This run uses the IHP SG13G2 PDK with a modified .lib file. The gates' delay, capacitance and power values were changed, so the results differ from those of the original IHP SG13G2. The other PDK files (.lef, .gds, wire RC) are unchanged.

File: config.mk
export PLATFORM = ihp-sg13g2
export DESIGN_NAME = imem_uart_loader
export DESIGN_NICKNAME = d
export VERILOG_FILES = /design/src/rtl/uart_pkg.sv /design/src/rtl/uart_rx_core.sv /design/src/rtl/imem_uart_loader.sv
export SDC_FILE = /design/constraint.sdc
export NUM_CORES = 1
export LEC_CHECK = 0
export ABC_AREA = 1
export CORE_MARGIN = 20
export CORE_UTILIZATION = 50
export DETAILED_ROUTE_END_ITERATION = 8
export DONT_BUFFER_PORTS = 1
export LIB_FILES = /design/modified/sg13g2_stdcell_typ_1p20V_25C.lib
export PLACE_DENSITY = 0.76
export SLEW_MARGIN = 20
export SYNTH_ARGS = -nofsm -noshare
export SYNTH_HDL_FRONTEND = slang
export SYNTH_SLANG_ARGS = --single-unit
File: constraint.sdc
create_clock -name clk -period 0.8 [get_ports clk]
set_input_delay 0.16 -clock clk [delete_from_list [all_inputs] [get_ports clk]]
set_output_delay 0.16 -clock clk [all_outputs]
set_load 0.02 [all_outputs]
File: src/rtl/uart_pkg.sv
// Shared UART types: receiver and imem-loader state encodings plus frame constants.
package uart_pkg;

    localparam int UART_DATA_BITS = 8;

    typedef enum logic [1:0] {
        RX_IDLE,
        RX_START,
        RX_DATA,
        RX_STOP
    } rx_state_t;

    typedef enum logic [1:0] {
        IDLE,
        LOAD,
        FLUSH
    } ld_state_t;

endpackage

File: src/rtl/uart_rx_core.sv
// 8N1 UART receiver; rx_valid pulses one cycle after the stop-bit sample.
// No backpressure: a byte not consumed in its rx_valid cycle is lost.
module uart_rx_core
    import uart_pkg::*;
#(
    parameter int BAUD_DIV = 868
) (
    input  logic                      clk,
    input  logic                      reset,
    input  logic                      rxd,
    output logic                      rx_valid,
    output logic [UART_DATA_BITS-1:0] rx_byte,
    output logic                      frame_err
);
    localparam int CNT_W = $clog2(BAUD_DIV);
    localparam logic [CNT_W-1:0] HALF_LAST = CNT_W'(BAUD_DIV / 2 - 1);
    localparam logic [CNT_W-1:0] FULL_LAST = CNT_W'(BAUD_DIV - 1);
    localparam logic [2:0]       LAST_BIT  = 3'(UART_DATA_BITS - 1);

    rx_state_t                 state, next;
    logic                      sync1, sync2, prev;
    logic [CNT_W-1:0]          cnt;
    logic [2:0]                bit_idx;
    logic [UART_DATA_BITS-1:0] shreg;
    logic                      start_tick, bit_tick, stop_tick;

    always_ff @(posedge clk) begin
        if (reset) state <= RX_IDLE;
        else       state <= next;
    end

    always_comb begin
        next = state;
        unique case (state)
            RX_IDLE:  if (!sync2 && prev) next = RX_START;
            RX_START: if (start_tick) next = sync2 ? RX_IDLE : RX_DATA;
            RX_DATA:  if (bit_tick && bit_idx == LAST_BIT) next = RX_STOP;
            RX_STOP:  if (stop_tick) next = RX_IDLE;
            default:  next = RX_IDLE;
        endcase
    end

    always_comb begin
        start_tick = (state == RX_START) && (cnt == HALF_LAST);
        bit_tick   = (state == RX_DATA)  && (cnt == FULL_LAST);
        stop_tick  = (state == RX_STOP)  && (cnt == FULL_LAST);
    end

    // Synchronizer idles high so reset never looks like a start edge.
    always_ff @(posedge clk) begin
        if (reset) begin
            sync1     <= 1'b1;
            sync2     <= 1'b1;
            prev      <= 1'b1;
            cnt       <= '0;
            bit_idx   <= '0;
            shreg     <= '0;
            rx_valid  <= 1'b0;
            frame_err <= 1'b0;
        end else begin
            sync1     <= rxd;
            sync2     <= sync1;
            prev      <= sync2;
            rx_valid  <= stop_tick && sync2;
            frame_err <= stop_tick && !sync2;
            if (state == RX_IDLE || start_tick || bit_tick || stop_tick) cnt <= '0;
            else                                                          cnt <= cnt + CNT_W'(1);
            if (start_tick) bit_idx <= '0;
            if (bit_tick) begin
                shreg   <= {sync2, shreg[UART_DATA_BITS-1:1]};
                bit_idx <= bit_idx + 3'd1;
            end
        end
    end

    assign rx_byte = shreg;

endmodule

File: src/rtl/imem_uart_loader.sv
// UART-to-imem loader: packs LE bytes into words; write lands one cycle after the 4th byte.
// No backpressure: imem accepts every strobe; the CPU is held while loading.
module imem_uart_loader
    import uart_pkg::*;
#(
    parameter int BAUD_DIV   = 868,
    parameter int ADDR_WIDTH = 16
) (
    input  logic                  clk,
    input  logic                  reset,
    input  logic                  load_imem,
    input  logic                  uart_rxd,
    output logic                  imem_wr,
    output logic [ADDR_WIDTH-3:0] imem_addr,
    output logic [31:0]           imem_wdata,
    output logic                  cpu_hold,
    output logic                  busy,
    output logic                  rx_err,
    output logic                  overflow
);
    localparam int WA_W = ADDR_WIDTH - 2;

    logic                      rx_valid, frame_err;
    logic [UART_DATA_BITS-1:0] rx_byte;
    ld_state_t                 state, next;
    logic                      load_q, start, accept, word_done;
    logic [1:0]                byte_cnt, cnt_upd;
    logic [23:0]               lanes;      // lanes 0..2; lane 3 completes the word directly
    logic                      wr_q;
    logic [WA_W-1:0]           word_addr, waddr_q;
    logic [31:0]               wdata_q;

    uart_rx_core #(.BAUD_DIV(BAUD_DIV)) u_rx (
        .clk       (clk),
        .reset     (reset),
        .rxd       (uart_rxd),
        .rx_valid  (rx_valid),
        .rx_byte   (rx_byte),
        .frame_err (frame_err)
    );

    assign start     = (state == IDLE) && load_imem && !load_q;
    assign accept    = (state == LOAD) && rx_valid;
    assign cnt_upd   = accept ? byte_cnt + 2'd1 : byte_cnt;
    assign word_done = accept && (byte_cnt == 2'd3);

    always_ff @(posedge clk) begin
        if (reset) state <= IDLE;
        else       state <= next;
    end

    // The flush decision sees the byte accepted in the same cycle load_imem drops.
    always_comb begin
        next = state;
        unique case (state)
            IDLE:    if (start) next = LOAD;
            LOAD:    if (!load_imem) next = (cnt_upd != 2'd0) ? FLUSH : IDLE;
            FLUSH:   next = IDLE;
            default: next = IDLE;
        endcase
    end

    always_comb begin
        imem_wr    = 1'b0;
        imem_addr  = '0;
        imem_wdata = '0;
        if (state == FLUSH) begin
            imem_wr    = 1'b1;
            imem_addr  = word_addr;
            imem_wdata = {8'h00, lanes};
        end else if (wr_q) begin
            imem_wr    = 1'b1;
            imem_addr  = waddr_q;
            imem_wdata = wdata_q;
        end
        busy     = (state != IDLE);
        cpu_hold = load_imem || busy;
    end

    always_ff @(posedge clk) begin
        if (reset) begin
            load_q    <= 1'b0;
            wr_q      <= 1'b0;
            byte_cnt  <= '0;
            lanes     <= '0;
            word_addr <= '0;
            waddr_q   <= '0;
            wdata_q   <= '0;
            rx_err    <= 1'b0;
            overflow  <= 1'b0;
        end else begin
            load_q <= load_imem;
            wr_q   <= word_done;
            rx_err <= start ? 1'b0 : (rx_err || frame_err);
            if (start) begin
                byte_cnt  <= '0;
                lanes     <= '0;
                word_addr <= '0;
                overflow  <= 1'b0;
            end else if (accept) begin
                byte_cnt <= cnt_upd;
                if (word_done) begin
                    wdata_q   <= {rx_byte, lanes};
                    waddr_q   <= word_addr;
                    word_addr <= word_addr + WA_W'(1);
                    lanes     <= '0;
                    if (&word_addr) overflow <= 1'b1;
                end else begin
                    lanes[{byte_cnt, 3'b000} +: 8] <= rx_byte;
                end
            end
        end
    end

endmodule

File: ihp-sg13g2_excerpts/config.mk
# From ihp-sg13g2/config.mk (excerpt)
# The design's config.mk overrides what is set with ?=.
export DONT_USE_CELLS += \
sg13g2_lgcp_1 \
sg13g2_sighold \
sg13g2_slgcp_1 \
sg13g2_dfrbp_2
export CORE_MARGIN ?= 17.5
export PLACE_DENSITY ?= 0.65
export MIN_ROUTING_LAYER    ?= Metal2
export MAX_ROUTING_LAYER    ?= Metal5
File: ihp-sg13g2_excerpts/tech.lef
# From ihp-sg13g2/lef/sg13g2_tech.lef (excerpt)
LAYER Metal1
  TYPE ROUTING ;
  DIRECTION HORIZONTAL ;
  PITCH 0.42 ;
  WIDTH 0.16 ;
END Metal1
LAYER Metal2
  TYPE ROUTING ;
  DIRECTION VERTICAL ;
  PITCH 0.48 ;
  WIDTH 0.20 ;
END Metal2
LAYER Metal3
  TYPE ROUTING ;
  DIRECTION HORIZONTAL ;
  PITCH 0.42 ;
  WIDTH 0.20 ;
END Metal3
LAYER Metal4
  TYPE ROUTING ;
  DIRECTION VERTICAL ;
  PITCH 0.48 ;
  WIDTH 0.20 ;
END Metal4
LAYER Metal5
  TYPE ROUTING ;
  DIRECTION HORIZONTAL ;
  PITCH 0.42 ;
  WIDTH 0.20 ;
END Metal5
# From ihp-sg13g2/lef/sg13g2_stdcell.lef (excerpt)
SITE CoreSite
  CLASS CORE ;
  SIZE 0.48 BY 3.78 ;
END CoreSite
File: ihp-sg13g2_excerpts/setRC.tcl
# From ihp-sg13g2/setRC.tcl (excerpt)
# kohm/um and pF/um, for estimates until the routed wires are extracted.
set_layer_rc -layer Metal2 -resistance 2.53519E-03 -capacitance 1.69121E-04
set_layer_rc -layer Metal3 -resistance 1.54329E-03 -capacitance 1.82832E-04
set_layer_rc -layer Metal4 -resistance 6.31424E-04 -capacitance 1.66454E-04
set_layer_rc -layer Metal5 -resistance 6.84051E-04 -capacitance 8.57431E-05
set_wire_rc -signal -resistance 2.07259E-03 -capacitance 1.73072E-04
set_wire_rc -clock -resistance 2.48603E-03 -capacitance 1.44812E-04
File: ihp-sg13g2_excerpts/modified/cells.lib
/* modified .lib: these are not the original PDK's values */
/* An excerpt, not the whole library; the values are the modified ones that the flow read. It holds,
   for a selection of cell families, the type with the most total area after synthesis of the first
   run. Some cells of the worst setup path after layout of the first run are included. Delay tables
   are given for some arcs of that path, cut to the rows and columns near its slews and loads. Where
   several tables fit an arc's edges, the slowest sets its delay; tables that set no delay on this
   path are left out. The other tables are samples, cut to their first index points. Everything else
   is left out. */
/* /design/modified/sg13g2_stdcell_typ_1p20V_25C.lib (modified) */
library (sg13g2_stdcell_typ_1p20V_25C) {
  delay_model : table_lookup;
  capacitive_load_unit (1,pf);
  leakage_power_unit : "1pW";
  time_unit : "1ns";
  voltage_unit : "1V";
  nom_voltage : 1.2;
  power_lut_template (POWER_7x7ds1) {
    variable_1 : input_transition_time;
    variable_2 : total_output_net_capacitance;
  }
  lu_table_template (TIMING_DELAY_7x7ds1) {
    variable_1 : input_net_transition;
    variable_2 : total_output_net_capacitance;
  }
  power_lut_template (passive_POWER_7x1ds1) {
    variable_1 : input_transition_time;
  }
  cell (sg13g2_a22oi_1) {
    area : 10.8486;
    cell_leakage_power : 51.3801;
    pin (Y) {
      direction : "output";
      function : "!((A1*A2)+(B1*B2))";
      timing () {
        related_pin : "B2";
        timing_sense : negative_unate;
        timing_type : combinational;
        when : "(A1 * !A2)";
        cell_rise (TIMING_DELAY_7x7ds1) {
          index_1 ("0.0186, 0.0966");
          index_2 ("0.001, 0.0234");
          values ( \
            "0.0298148, 0.110588", \
            "0.0467982, 0.132158" \
          );
        }
      }
      internal_power () {
        related_pin : "B2";
        rise_power (POWER_7x7ds1) {
          index_1 ("0.0186, 0.0966");
          index_2 ("0.001, 0.0234");
          values ( \
            "0.00352121, 0.00385371", \
            "0.00316088, 0.00354602" \
          );
        }
      }
    }
    pin (A1) {
      direction : "input";
      capacitance : 0.00232771;
    }
    pin (A2) {
      direction : "input";
      capacitance : 0.00232177;
    }
    pin (B1) {
      direction : "input";
      capacitance : 0.0022784;
    }
    pin (B2) {
      direction : "input";
      capacitance : 0.00226154;
    }
  }
  cell (sg13g2_buf_1) {
    area : 7.2576;
    cell_leakage_power : 46.3331;
    pin (X) {
      direction : "output";
      function : "A";
    }
    pin (A) {
      direction : "input";
      capacitance : 0.00185598;
    }
  }
  cell (sg13g2_buf_16) {
    area : 45.36;
    pin (X) {
      direction : "output";
      function : "A";
      timing () {
        related_pin : "A";
        timing_sense : positive_unate;
        timing_type : combinational;
        cell_fall (TIMING_DELAY_7x7ds1) {
          index_1 ("0.0186, 0.0966, 0.174");
          index_2 ("0.001, 0.3744");
          values ( \
            "0.0448173, 0.0919876", \
            "0.0711115, 0.1192", \
            "0.0885697, 0.138108" \
          );
        }
      }
    }
    pin (A) {
      direction : "input";
      capacitance : 0.0139809;
    }
  }
  cell (sg13g2_buf_8) {
    area : 23.5872;
    pin (X) {
      direction : "output";
      function : "A";
      timing () {
        related_pin : "A";
        timing_sense : positive_unate;
        timing_type : combinational;
        cell_fall (TIMING_DELAY_7x7ds1) {
          index_1 ("0.0186, 0.0966, 0.174");
          index_2 ("0.001, 0.1872, 0.312");
          values ( \
            "0.044759, 0.0912946, 0.116654", \
            "0.0711406, 0.118535, 0.143938", \
            "0.0887053, 0.137636, 0.163049" \
          );
        }
      }
    }
    pin (A) {
      direction : "input";
      capacitance : 0.00702394;
    }
  }
  cell (sg13g2_dfrbpq_1) {
    area : 48.9888;
    cell_leakage_power : 316.52;
    pin (Q) {
      direction : "output";
      function : "IQ";
      timing () {
        related_pin : "CLK";
        timing_sense : non_unate;
        timing_type : rising_edge;
        cell_fall (TIMING_DELAY_7x7ds1) {
          index_1 ("0.0186, 0.0966");
          index_2 ("0.001, 0.0234");
          values ( \
            "0.143485, 0.19448", \
            "0.178461, 0.229573" \
          );
        }
      }
    }
    pin (CLK) {
      direction : "input";
      capacitance : 0.00238192;
      internal_power () {
        rise_power (passive_POWER_7x1ds1) {
          index_1 ("0.0186, 0.0966, 0.174");
          values ( \
            "0.0082851, 0.00799537, 0.00801517" \
          );
        }
      }
    }
    pin (D) {
      direction : "input";
      capacitance : 0.00122087;
    }
    pin (RESET_B) {
      direction : "input";
      capacitance : 0.00437453;
    }
    ff (IQ,IQN) {
      clear : "RESET_B'";
      clocked_on : "CLK";
      next_state : "D";
    }
  }
  cell (sg13g2_inv_1) {
    area : 5.4432;
    cell_leakage_power : 32.1316;
    pin (Y) {
      direction : "output";
      function : "!(A)";
    }
    pin (A) {
      direction : "input";
      capacitance : 0.00192119;
    }
  }
  cell (sg13g2_inv_2) {
    area : 7.2576;
    pin (Y) {
      direction : "output";
      function : "!(A)";
      timing () {
        related_pin : "A";
        timing_sense : negative_unate;
        timing_type : combinational;
        cell_fall (TIMING_DELAY_7x7ds1) {
          index_1 ("0.0186, 0.0966");
          index_2 ("0.001, 0.0468");
          values ( \
            "0.0117659, 0.0487335", \
            "0.0232683, 0.0797293" \
          );
        }
      }
    }
    pin (A) {
      direction : "input";
      capacitance : 0.00380217;
    }
  }
  cell (sg13g2_nand2_1) {
    area : 7.2576;
    cell_leakage_power : 55.247;
    pin (Y) {
      direction : "output";
      function : "!(A*B)";
      timing () {
        related_pin : "A";
        timing_sense : negative_unate;
        timing_type : combinational;
        cell_rise (TIMING_DELAY_7x7ds1) {
          index_1 ("0.0186, 0.0966, 0.174");
          index_2 ("0.001, 0.0234, 0.039");
          values ( \
            "0.020219, 0.0773057, 0.115785", \
            "0.038898, 0.115267, 0.155119", \
            "0.0482196, 0.145344, 0.189956" \
          );
        }
      }
    }
    pin (A) {
      direction : "input";
      capacitance : 0.0023376;
    }
    pin (B) {
      direction : "input";
      capacitance : 0.00241228;
    }
  }
  cell (sg13g2_nor2_1) {
    area : 7.2576;
    cell_leakage_power : 53.9003;
    pin (Y) {
      direction : "output";
      function : "!(A+B)";
      internal_power () {
        related_pin : "B";
        rise_power (POWER_7x7ds1) {
          index_1 ("0.0186, 0.0966");
          index_2 ("0.001, 0.0234, 0.039");
          values ( \
            "0.00244761, 0.00290542, 0.00290816", \
            "0.00235621, 0.00262787, 0.00266679" \
          );
        }
      }
    }
    pin (A) {
      direction : "input";
      capacitance : 0.00304068;
    }
    pin (B) {
      direction : "input";
      capacitance : 0.00291906;
    }
  }
  cell (sg13g2_nor2_2) {
    area : 10.8864;
    pin (Y) {
      direction : "output";
      function : "!(A+B)";
      timing () {
        related_pin : "B";
        timing_sense : negative_unate;
        timing_type : combinational;
        cell_rise (TIMING_DELAY_7x7ds1) {
          index_1 ("0.0186, 0.0966, 0.174");
          index_2 ("0.001, 0.0234");
          values ( \
            "0.0180153, 0.057604", \
            "0.0299192, 0.0772804", \
            "0.0360447, 0.0937355" \
          );
        }
      }
    }
    pin (A) {
      direction : "input";
      capacitance : 0.00580332;
    }
    pin (B) {
      direction : "input";
      capacitance : 0.00560432;
    }
  }
  cell (sg13g2_tiehi) {
    area : 7.2576;
    cell_leakage_power : 35.4203;
    pin (L_HI) {
      direction : "output";
      function : "1";
    }
  }
  cell (sg13g2_xnor2_1) {
    area : 14.5152;
    cell_leakage_power : 75.9591;
    pin (Y) {
      direction : "output";
      function : "!(A^B)";
      timing () {
        related_pin : "A";
        timing_sense : non_unate;
        timing_type : combinational;
        cell_rise (TIMING_DELAY_7x7ds1) {
          index_1 ("0.0186, 0.0966, 0.174");
          index_2 ("0.001, 0.0234, 0.039");
          values ( \
            "0.0380773, 0.13049, 0.193443", \
            "0.0573565, 0.153008, 0.216215", \
            "0.069333, 0.172457, 0.23621" \
          );
        }
      }
    }
    pin (A) {
      direction : "input";
      capacitance : 0.00483474;
    }
    pin (B) {
      direction : "input";
      capacitance : 0.00437595;
    }
  }
}
# results with the modified .lib
# Word-level counts from Yosys, hierarchy flattened
# Cells that the tools add are included.
# Widths: inputs -> output; s select.
dict set report word_totals {
  ff_bits 120
  in_bits 4
  wordCells 93
}
dict set report op_classes {
  n_addsub 5
  n_eq_ne 15
  n_shift 2
  n_mux 21
  n_bitwise 1
  reduce_logical 30
}
# op n
set op_table {}
lappend op_table {{$mux 32} 2}
lappend op_table {{$mux 14} 2}
lappend op_table {{$bwmux 24} 1}
lappend op_table {{$mux 24} 1}
lappend op_table {{$shift 8x7->24 const A} 1}
lappend op_table {{$shiftx 8x7->24} 1}
lappend op_table {{$mux 2} 9}
lappend op_table {{$reduce_and 16->1} 1}
lappend op_table {{$add 14x1->14 const B} 1}
lappend op_table {{$logic_and 1x1->1} 11}
lappend op_table {{$add 10x1->10 const B} 1}
lappend op_table {{$eq 10x10->1 const B} 1}
lappend op_table {{$eq 10x9->1 const B} 1}
lappend op_table {{$eq 2x2->1 const B} 4}
lappend op_table {{$ne 2x1->1 const B} 4}
lappend op_table {{$pmux 2 s4} 1}
lappend op_table {{$neg 5->7} 1}
lappend op_table {{$mux 3} 2}
lappend op_table {{$reduce_bool 2->1} 3}
lappend op_table {{$logic_or 1x1->1} 5}
lappend op_table {{$eq 2x1->1 const B} 2}
lappend op_table {{$logic_not 2->1} 2}
lappend op_table {{$ne 2x2->1 const B} 2}
lappend op_table {{$pmux 2 s2} 1}
lappend op_table {{10 further kinds} 14}

# Logic depth before layout (Yosys ltp)
# Gate-level depths: netlist of the first run.
dict set report logic_depth {
  word_depth 7
  mapped_depth 10
  mapped_depth_nobuf 9
}

# Cells and area by module
# Synthesis of the first run repeated with hierarchy kept, for this count alone.
dict set report unflattened {
  hier_cells 668
  hier_area_um2 10437.7
}
# mod instances cells_each area_each_um2 seq_area_each_um2
set by_module_without_submodules {}
lappend by_module_without_submodules {imem_uart_loader 1 491 7776.0 4507.0}
lappend by_module_without_submodules {uart_rx_core 1 177 2661.7 1371.7}

# Least setup slack after synthesis of the first run
# No wires, ideal clock.
dict set report synth_path {
  path_kind {reg-to-reg}
  start {register state[0]}
  end {register word_addr[5]}
  setup_ps 109
  t_arrival_ps 591
  required_time_ps 691
  slack_ps 101
  path_stages_with_launch 10
  n_path_buf 2
  synth_period_minus_slack_ps 699
  path_cell_list {dfrbpq_1 nor2b_2 nand2_2 nor2b_2 nand2_2 buf_4 buf_8 nor3_1 xnor2_1 nor2_1}
}
dict set report synth_via {
  elab_chain_len 4
  word_cells_on_any_way 8
  classes_between {eq/ne: 1; reduce/logical: 7}
}
# element line_no
set synth_lines {}
lappend synth_lines {{start, declared} imem_uart_loader.sv:25} ;# ld_state_t state, next;
lappend synth_lines {{start signal, assigned} imem_uart_loader.sv:49} ;# else state <= next;
lappend synth_lines {{$eq 2x1->1 or $logic_not 2->1 (tied branches)} {imem_uart_loader.sv:43, imem_uart_loader.sv:42}}
lappend synth_lines {{$logic_and 1x1->1 (on tied branches)} {imem_uart_loader.sv:43, imem_uart_loader.sv:42}}
lappend synth_lines {{$logic_and 1x1->1 (on tied branches)} {imem_uart_loader.sv:45, imem_uart_loader.sv:42}}
lappend synth_lines {{$reduce_and 2->1 (no line) or $reduce_or 2->1 (tied branches)} -}
lappend synth_lines {{end signal, assigned} imem_uart_loader.sv:105} ;# word_addr <= word_addr + WA_W'(1);
lappend synth_lines {{end, declared} imem_uart_loader.sv:30} ;# logic [WA_W-1:0] word_addr, waddr_q;
# Parallel ways exist; a longest one is shown, timed or not.
# A chain may end at the register's enable or synchronous reset.

# Worst setup path in the final report of the first run
dict set report layout_path {
  start {register state[0]}
  end {output imem_wdata[6]}
}
dict set report layout_via {
  elab_chain_len 2
}
# element line_no
set layout_lines {}
lappend layout_lines {{$eq 2x2->1} imem_uart_loader.sv:67} ;# if (state == FLUSH) begin
lappend layout_lines {{$mux 32} imem_uart_loader.sv:67}
lappend layout_lines {{end, declared} imem_uart_loader.sv:15} ;# output logic [31:0] imem_wdata,
# No other way between the ends.

# Cells and area after synthesis of the first run, for the excerpt's cell types
# cell n total_area_um2
set synth_cells_by_type {}
lappend synth_cells_by_type {dfrbpq_1 120 5878.7}
lappend synth_cells_by_type {nor2_1 194 1408.0}
lappend synth_cells_by_type {a22oi_1 62 672.6}
lappend synth_cells_by_type {inv_1 95 517.1}
lappend synth_cells_by_type {buf_1 32 232.2}
lappend synth_cells_by_type {buf_8 9 212.3}
lappend synth_cells_by_type {nand2_1 19 137.9}
lappend synth_cells_by_type {xnor2_1 6 87.1}
lappend synth_cells_by_type {nor2_2 5 54.4}
lappend synth_cells_by_type {inv_2 1 7.3}
lappend synth_cells_by_type {tiehi 1 7.3}
lappend synth_cells_by_type {{types not in the excerpt (13)} 158 1513.2}
lappend synth_cells_by_type {{all cells} 702 10728.0}

# Worst setup path after layout of the first run, arc by arc
# Extracted parasitics: loads include the wires, and delays are computed at the effective capacitance, not at the whole load.
dict set report layout_launch {
  path_kind {reg-to-output}
  launch_clk_at_ns 0.2263
}
# cell arc edge_in_out wire_delay_in_ns input_slew_ns fanout load_cap_pF arc_delay_ns
set layout_arcs {}
lappend layout_arcs {dfrbpq_1 {CLK to Q} {rise to fall} 0.0000 0.0158 2 0.0053 0.1520}
lappend layout_arcs {buf_2 {A to X} {fall to fall} 0.0000 0.0241 2 0.0092 0.0529}
lappend layout_arcs {nor2_2 {B to Y} {fall to rise} 0.0001 0.0191 3 0.0180 0.0482}
lappend layout_arcs {nor2_2 {A to Y} {rise to fall} 0.0001 0.0516 3 0.0248 0.0405}
lappend layout_arcs {buf_8 {A to X} {fall to fall} 0.0002 0.0307 4 0.0564 0.0620}
lappend layout_arcs {buf_16 {A to X} {fall to fall} 0.0019 0.0257 5 0.0272 0.0504}
lappend layout_arcs {a22oi_1 {B2 to Y} {fall to rise} 0.0008 0.0151 1 0.0085 0.0561}
lappend layout_arcs {inv_2 {A to Y} {rise to fall} 0.0001 0.0665 1 0.0224 0.0415}
dict set report layout_capture {
  t_arrival_ns 0.7335
  required_time_ns 0.6400
  slack_ns -0.0935
}

# results with the modified .lib
==> flow_results.xml, run 1 <==
<?xml version="1.0" encoding="UTF-8"?>
<metrics>
  <group name="status">
    <metric name="outcome" unit="">complete, but fails checks</metric>
    <metric name="violations" unit="">hold timing, fanout limit, setup timing</metric>
  </group>
  <group name="clock_network">
    <metric name="clkTransAtPathRegs" unit="ns">0.02</metric>
    <metric name="worst_skew_pair.late_latency" unit="ns">0.23</metric>
    <metric name="ctsLongestPathBuffers" unit="">3</metric>
    <metric name="htreeDepth" unit="">5</metric>
    <metric name="numCtsBuffers" unit="">49</metric>
    <metric name="cts_tree" unit="">built</metric>
    <metric name="buffer_cell_driving_the_clock_tree_root" unit="">sg13g2_buf_8</metric>
    <metric name="cts_sinks" unit="">120</metric>
  </group>
  <group name="layout">
    <metric name="fin_cells" unit="">934</metric>
    <metric name="seq_area" unit="µm²">5890</metric>
    <metric name="area.growth.synth_to_final" unit="%">32.6</metric>
    <metric name="fin_nets" unit="">932</metric>
    <metric name="multi_input_area" unit="µm²">3950</metric>
    <metric name="antennaDiodeCount" unit="">0</metric>
    <metric name="nFillCells" unit="">958</metric>
    <metric name="drive_above_1_share" unit="%">22.1</metric>
  </group>
  <group name="die">
    <metric name="die-width" unit="µm">186</metric>
    <metric name="die-height" unit="µm">186</metric>
    <metric name="dieArea" unit="µm²">34800</metric>
    <metric name="floorplan.io_pins" unit="">55</metric>
    <metric name="tapCellCount" unit="">0</metric>
    <metric name="core.rowCount" unit="">38</metric>
    <metric name="core_area" unit="µm²">21000</metric>
    <metric name="initial_core_util" unit="%">51.2</metric>
  </group>
  <group name="critical_path">
    <metric name="timing.critical_path.to_type" unit="">primary output</metric>
    <metric name="worst_setup_path_start_kind" unit="">register</metric>
    <metric name="critical_path_required" unit="ns">0.64</metric>
    <metric name="ff2ff_setup_slack" unit="ns">0</metric>
    <metric name="r2r.worst_path.cells" unit="">11</metric>
    <metric name="worst_ep_arrival_time" unit="ns">0.73</metric>
    <metric name="critPathKind" unit="">register to primary output</metric>
    <metric name="cp_max_fo" unit="">5</metric>
  </group>
  <group name="timing">
    <metric name="smallest_setup_slack_after_layout" unit="ns">-0.0935</metric>
    <metric name="drv_fanout" unit="">1</metric>
    <metric name="grt_setup_unrepaired" unit="">true</metric>
    <metric name="setup_violations" unit="">47</metric>
    <metric name="final-hold-violation-count" unit="">24</metric>
    <metric name="tns" unit="ns">-3.30</metric>
    <metric name="maxSlewViolCount" unit="">0</metric>
    <metric name="finalClockSkew" unit="ns">0.00715</metric>
    <metric name="max_freq" unit="GHz">1.12</metric>
    <metric name="hold_ws" unit="ns">-0.0132</metric>
    <metric name="fin_crit" unit="ns">0.893</metric>
    <metric name="layout_worst_path_cycle_share" unit="%">112</metric>
    <metric name="worst_slew_pin_slew" unit="ns">0.168</metric>
    <metric name="timing.slew.headroom" unit="%">93.3</metric>
  </group>
  <group name="synth">
    <metric name="seq_area_frac_synth" unit="%">54.8</metric>
    <metric name="mappedNetlistArea" unit="µm²">10700</metric>
    <metric name="synthesis.instances" unit="">702</metric>
    <metric name="synth_cell_type_count" unit="">24</metric>
    <metric name="yosysWarnings" unit="">1</metric>
    <metric name="synth.avg_cell_area" unit="µm²">15.3</metric>
    <metric name="yosys_register_bits" unit="">120</metric>
  </group>
  <group name="route">
    <metric name="route.metal3.wl" unit="mm">7.73</metric>
    <metric name="first_pass_iters" unit="">5</metric>
    <metric name="routed-wl-metal4" unit="mm">1.15</metric>
    <metric name="total_wirelength_of_the_detailed_routed_design" unit="mm">21.2</metric>
    <metric name="num_vias" unit="">5168</metric>
    <metric name="routed_wire_length_per_instance" unit="µm">22.7</metric>
    <metric name="postRouteAntennaNets" unit="">0</metric>
    <metric name="drc_errors" unit="">0</metric>
    <metric name="vias_per_cell" unit="">5.53</metric>
    <metric name="drt-initial-drc-count" unit="">231</metric>
    <metric name="wl_metal2" unit="mm">12.4</metric>
  </group>
  <group name="placement">
    <metric name="gp_congestion" unit="">0.472</metric>
    <metric name="pre_cts_ws" unit="ns">0.00739</metric>
    <metric name="dp.cells" unit="">857</metric>
    <metric name="dp_hpwl" unit="mm">14.5</metric>
    <metric name="numPortBuffers" unit="">0</metric>
  </group>
  <group name="worst_hold_path">
    <metric name="min-delay-path-class" unit="">primary input to register</metric>
    <metric name="cell_count_of_the_worst_hold_path" unit="">1</metric>
  </group>
  <group name="grt">
    <metric name="gr-total-overflow" unit="">0</metric>
    <metric name="grt_start_max_net_pins" unit="">70</metric>
    <metric name="grt_use_total" unit="%">8.20</metric>
    <metric name="global_route_wire_length_before_repair" unit="mm">32.7</metric>
    <metric name="antenna_violations_before_repair" unit="">0</metric>
    <metric name="vias_in_the_first_global_route" unit="">5067</metric>
  </group>
  <group name="job">
    <metric name="cap_viol_max_count" unit="">0</metric>
  </group>
  <group name="power">
    <metric name="irDropWorstVdd" unit="mV">17.3</metric>
    <metric name="design_power_total" unit="µW">15200</metric>
    <metric name="power.density" unit="nW/µm²">1070</metric>
    <metric name="cell_leakage_power" unit="µW">0.307</metric>
  </group>
</metrics>
layout by cell type, fill, tap and decap left out:
cell type | Yosys | final
sg13g2_a21oi_1 | 35 | 32
sg13g2_dfrbpq_1 | 120 | 116
sg13g2_tiehi | 1 | 120
sg13g2_nor4_2 | 1 | 1
sg13g2_nor3_2 | 4 | 10
sg13g2_buf_4 | 2 | 9
sg13g2_buf_1 | 32 | 43
sg13g2_nor2_1 | 194 | 186
sg13g2_buf_2 | 3 | 32
sg13g2_inv_2 | 1 | 41
sg13g2_a21oi_2 | 0 | 3
sg13g2_nor2b_2 | 3 | 10
sg13g2_nor3_1 | 70 | 64
sg13g2_nand3b_1 | 1 | 1
sg13g2_nand2_2 | 3 | 8
sg13g2_nand3_1 | 4 | 4
sg13g2_xor2_1 | 1 | 1
sg13g2_nor2b_1 | 30 | 23
sg13g2_a22oi_1 | 62 | 62
sg13g2_inv_1 | 95 | 53
sg13g2_buf_16 | 0 | 19
sg13g2_nor2_2 | 5 | 13
sg13g2_inv_8 | 0 | 1
sg13g2_buf_8 | 9 | 54
sg13g2_inv_4 | 0 | 1
sg13g2_dlygate4sd3_1 | 0 | 2
sg13g2_nand2_1 | 19 | 14
sg13g2_xnor2_1 | 6 | 6
sg13g2_nor4_1 | 1 | 1
sg13g2_dfrbpq_2 | 0 | 4
cells in the mapped netlist, drive strengths merged:
cell / number / share of area (%)
nor4: 2 / 0.30
buf: 46 / 4.7
nand3b: 1 / 0.12
nand3: 4 / 0.34
dfrbpq: 120 / 55
inv: 96 / 4.9
xor2: 1 / 0.14
nand2: 22 / 1.6
nor2: 199 / 14
nor2b: 33 / 2.9
a22oi: 62 / 6.3
a21oi: 35 / 3.0
xnor2: 6 / 0.81
nor3: 74 / 6.5
tiehi: 1 / 0.068
what timing repair did:
item,in CTS,in global routing
endpoints found under the setup margin,48,133
resized for setup,97,64
pin swaps,10,14
setup buffers,5,16
cloned,0,0
hold buffers,1,1
endpoints found under the hold margin,1,1
per-layer routing:
metal   share of wire (%)  up-vias  track usage, %
Metal1                  -     2702               -
Metal2                 58     2305            22.6
Metal3                 36      161            11.0
Metal4                5.4        0           0.627
Metal5                  0        -               0
cells by family (layout without fill, tap and decap cells):
kind of cell    after synthesis  count (layout)  share of synthesized area, %
other cells                   1             120                        0.0677
compound gates               97              97                          9.23
xor+xnor                      7               7                         0.947
flops                       120             120                          54.8
buf+inv                     142             255                          9.56
simple gates                335             335                          25.4
stage by stage:
stage | instance area (µm²) | util (%)
finish | 14200 | 67.9
global placement | 11700 | 55.9
detailed placement | 11700 | 55.9
global route | 14200 | 67.9
floorplan | 11600 | -
CTS | 13800 | 65.8
layout make-up:
type	instances	area share, %
flip-flops and latches	120	41.4
multi-input cells	439	27.8
clock buffers	57	11.1
repair buffers	102	9.31
tie cells	120	6.12
inverters	96	4.32
critical path, cell delays in order, from the launching register on:
cell and delay [ns]:
sg13g2_dfrbpq_1 0.15, sg13g2_buf_2 0.05, sg13g2_nor2_2 0.05, sg13g2_nor2_2 0.04, sg13g2_buf_8 0.06, sg13g2_buf_16 0.05, sg13g2_a22oi_1 0.06, sg13g2_inv_2 0.04
power breakdown:
group	total (µW)	internal, µW	switching [µW]
logic	533	196	338
clock network	8460	6440	2020
registers	6210	6180	26.7
sequential cells by signal (all words and copies together) (netlist names):
signal / count
wdata_q: 32
u_rx.rx_byte: 8
u_rx.state: 2
wr_q: 1
u_rx.prev: 1
u_rx.bit_idx: 3
state: 2
u_rx.sync1: 1
byte_cnt: 2
u_rx.sync2: 1
load_q: 1
overflow: 1
word_addr: 14
u_rx.rx_valid: 1
waddr_q: 14
lanes: 24
u_rx.frame_err: 1
u_rx.cnt: 10
rx_err: 1
path summary, 6_finish.rpt:
path,startpoint,to
max,state[0],imem_wdata[6]
min,reset,wdata_q[20]
max reg2reg,state[1],word_addr[12]
min reg2reg,u_rx.frame_err,rx_err
(Power assumes the default switching activity.)
==> run 2: changes to the inputs <==
CTS_CLUSTER_SIZE = 4   (was default)
PLACE_DENSITY = 0.73   (was 0.76)
clock period = 1 ns   (was 0.8 ns; I/O delays follow)
# results with the modified .lib
==> flow_results.xml, run 2 (synthesized netlist as in run 1, its figures left out) <==
<?xml version="1.0" encoding="UTF-8"?>
<metrics>
  <group name="layout">
    <metric name="antennaDiodeCount" unit="">0</metric>
    <metric name="most-common-layout-cells" unit="">191 x sg13g2_nor2_1, 120 x sg13g2_tiehi, 119 x sg13g2_dfrbpq_1</metric>
    <metric name="largest_reg_flops" unit="">32</metric>
    <metric name="nFillCells" unit="">1032</metric>
    <metric name="fin_nets" unit="">889</metric>
    <metric name="layout.cells.most_common" unit="">sg13g2_nor2_1</metric>
    <metric name="drive_above_1_share" unit="%">15.0</metric>
    <metric name="fin_cells" unit="">891</metric>
    <metric name="postLayoutCoreUtil" unit="%">63.4</metric>
    <metric name="top_register" unit="">wdata_q</metric>
    <metric name="area.growth.synth_to_final" unit="%">23.9</metric>
    <metric name="biggestRegsByFlops" unit="">wdata_q x32, lanes x24</metric>
  </group>
  <group name="status">
    <metric name="violations" unit="">fanout limit</metric>
    <metric name="outcome" unit="">complete, but fails checks</metric>
  </group>
  <group name="clock_network">
    <metric name="cts_tree" unit="">built</metric>
    <metric name="numCtsBuffers" unit="">49</metric>
    <metric name="cts_sinks" unit="">120</metric>
    <metric name="worst_skew_pair.late_latency" unit="ns">0.23</metric>
    <metric name="buffer_cell_driving_the_clock_tree_root" unit="">sg13g2_buf_8</metric>
    <metric name="htreeDepth" unit="">5</metric>
    <metric name="ctsLongestPathBuffers" unit="">3</metric>
    <metric name="clkTransAtPathRegs" unit="ns">0.02</metric>
  </group>
  <group name="critical_path">
    <metric name="timing.critical_path.cells" unit="">inv_1, nor2_2, nor2_2, buf_4, buf_1, a22oi_1, inv_2</metric>
    <metric name="worst_setup_path_start_kind" unit="">register</metric>
    <metric name="critical_path_required" unit="ns">0.80</metric>
    <metric name="critPathKind" unit="">register to primary output</metric>
    <metric name="worst_path_dominant_cell_family" unit="">buffers and inverters</metric>
    <metric name="worst_path_max_delay_cell" unit="">sg13g2_dfrbpq_2</metric>
    <metric name="critical_path_buf_inv_count" unit="">4</metric>
    <metric name="cp_max_fo" unit="">7</metric>
    <metric name="critical_path.max_stage_delay" unit="ns">0.16</metric>
    <metric name="cp_common_cell" unit="">sg13g2_nor2_2</metric>
    <metric name="timing.critical_path.to_type" unit="">primary output</metric>
    <metric name="worst_ep_arrival_time" unit="ns">0.74</metric>
  </group>
  <group name="power">
    <metric name="pwr-share-comb" unit="%">3.1</metric>
    <metric name="clkPwrFrac" unit="%">55.9</metric>
    <metric name="netSwitchingPower" unit="µW">1910</metric>
    <metric name="power.switching_fraction" unit="%">15.8</metric>
    <metric name="cell_leakage_power" unit="µW">0.331</metric>
    <metric name="power.share.sequential" unit="%">41.0</metric>
    <metric name="irDropWorstVdd" unit="mV">8.48</metric>
    <metric name="power.density" unit="nW/µm²">913</metric>
    <metric name="design_power_total" unit="µW">12100</metric>
    <metric name="internal_power" unit="µW">10200</metric>
  </group>
  <group name="die">
    <metric name="floorplan.io_pins" unit="">55</metric>
    <metric name="dieArea" unit="µm²">34800</metric>
    <metric name="initial_core_util" unit="%">51.2</metric>
    <metric name="core.rowCount" unit="">38</metric>
    <metric name="die-width" unit="µm">186</metric>
    <metric name="tapCellCount" unit="">0</metric>
    <metric name="die-height" unit="µm">186</metric>
    <metric name="core_area" unit="µm²">21000</metric>
  </group>
  <group name="job">
    <metric name="cap_viol_max_count" unit="">0</metric>
  </group>
  <group name="route">
    <metric name="total_wirelength_of_the_detailed_routed_design" unit="mm">19.8</metric>
    <metric name="drc_errors" unit="">0</metric>
    <metric name="vias_per_cell" unit="">5.53</metric>
    <metric name="num_vias" unit="">4923</metric>
    <metric name="postRouteAntennaNets" unit="">0</metric>
    <metric name="first_pass_iters" unit="">4</metric>
    <metric name="drt-initial-drc-count" unit="">217</metric>
    <metric name="routed_wire_length_per_instance" unit="µm">22.2</metric>
  </group>
  <group name="timing">
    <metric name="layout_worst_path_cycle_share" unit="%">93.6</metric>
    <metric name="final-hold-violation-count" unit="">0</metric>
    <metric name="finalClockSkew" unit="ns">0.00480</metric>
    <metric name="setup_violations" unit="">0</metric>
    <metric name="drv_fanout" unit="">1</metric>
    <metric name="timing.slew.headroom" unit="%">92.7</metric>
    <metric name="hold_ws" unit="ns">0.0244</metric>
    <metric name="grt_setup_unrepaired" unit="">true</metric>
    <metric name="max_freq" unit="GHz">1.07</metric>
    <metric name="maxSlewViolCount" unit="">0</metric>
    <metric name="worst_slew_pin_slew" unit="ns">0.183</metric>
    <metric name="fin_crit" unit="ns">0.936</metric>
  </group>
  <group name="grt">
    <metric name="antenna_violations_before_repair" unit="">0</metric>
    <metric name="gr-total-overflow" unit="">0</metric>
    <metric name="grt_use_total" unit="%">7.80</metric>
    <metric name="grt_start_max_net_pins" unit="">70</metric>
    <metric name="vias_in_the_first_global_route" unit="">4952</metric>
    <metric name="global_route_wire_length_before_repair" unit="mm">31.4</metric>
  </group>
  <group name="placement">
    <metric name="dp.cells" unit="">832</metric>
    <metric name="gp_congestion" unit="">0.478</metric>
    <metric name="numPortBuffers" unit="">0</metric>
    <metric name="dp_hpwl" unit="mm">14.3</metric>
  </group>
  <group name="worst_hold_path">
    <metric name="min-delay-path-class" unit="">primary input to register</metric>
  </group>
</metrics>
-- run 2: path summary, 6_finish.rpt --
check | start | endpoint | slack [ns] | cells past startpoint
max reg2reg | state[1] | word_addr[8] | 0.10 | 10
min reg2reg | u_rx.sync1 | u_rx.sync2 | 0.22 | 2
min | reset | u_rx.bit_idx[1] | 0.02 | 1
max | state[1] | imem_wdata[3] | 0.06 | 7
-- run 2: through the flow --
step / worst slack, ns / setup TNS, ns / area [µm²]
after floorplan: 0.277 / 0 / 11600
after global placement: 0.110 / 0 / 11500
after detailed placement: 0.0728 / 0 / 11500
final: 0.0643 / 0 / 13300
after global routing: -0.00687 / -0.0130 / 13300
after CTS: 0.00267 / 0 / 13200
-- run 2: power by group through the flow --
stage	Sequential (µW)	Combinational [µW]	Clock, µW
6_report	4980	377	6780
4_1_cts	4970	363	6850
5_1_grt	4980	427	7090
3_5_place_dp	5000	356	0
2_1_floorplan	4990	330	0
3_3_place_gp	4990	338	0
-- run 2: layout make-up --
cell class | count | area (µm²) | area share, %
timing repair buffer | 59 | 561 | 4.22
inverter | 96 | 573 | 4.31
tie | 120 | 871 | 6.55
multi-input combinational | 439 | 3830 | 28.8
clock buffer | 57 | 1580 | 11.9
sequential | 120 | 5880 | 44.2
-- run 2: per-layer routing --
| layer | up-vias | track usage, % | wire length, µm |
|---|---|---|---|
| Metal2 | 2226 | 21.6 | 11600 |
| Metal3 | 95 | 10.9 | 7650 |
| Metal5 | - | 0 | 17 |
| Metal4 | 2 | 0 | 542 |
| Metal1 | 2600 | - | - |
-- run 2: timing repair --
action | CTS | global route
setup buffers | 2 | 1
hold buffers | 0 | 0
pin swaps | 1 | 4
gates resized for setup | 22 | 30
endpoints found under the setup margin | 46 | 37
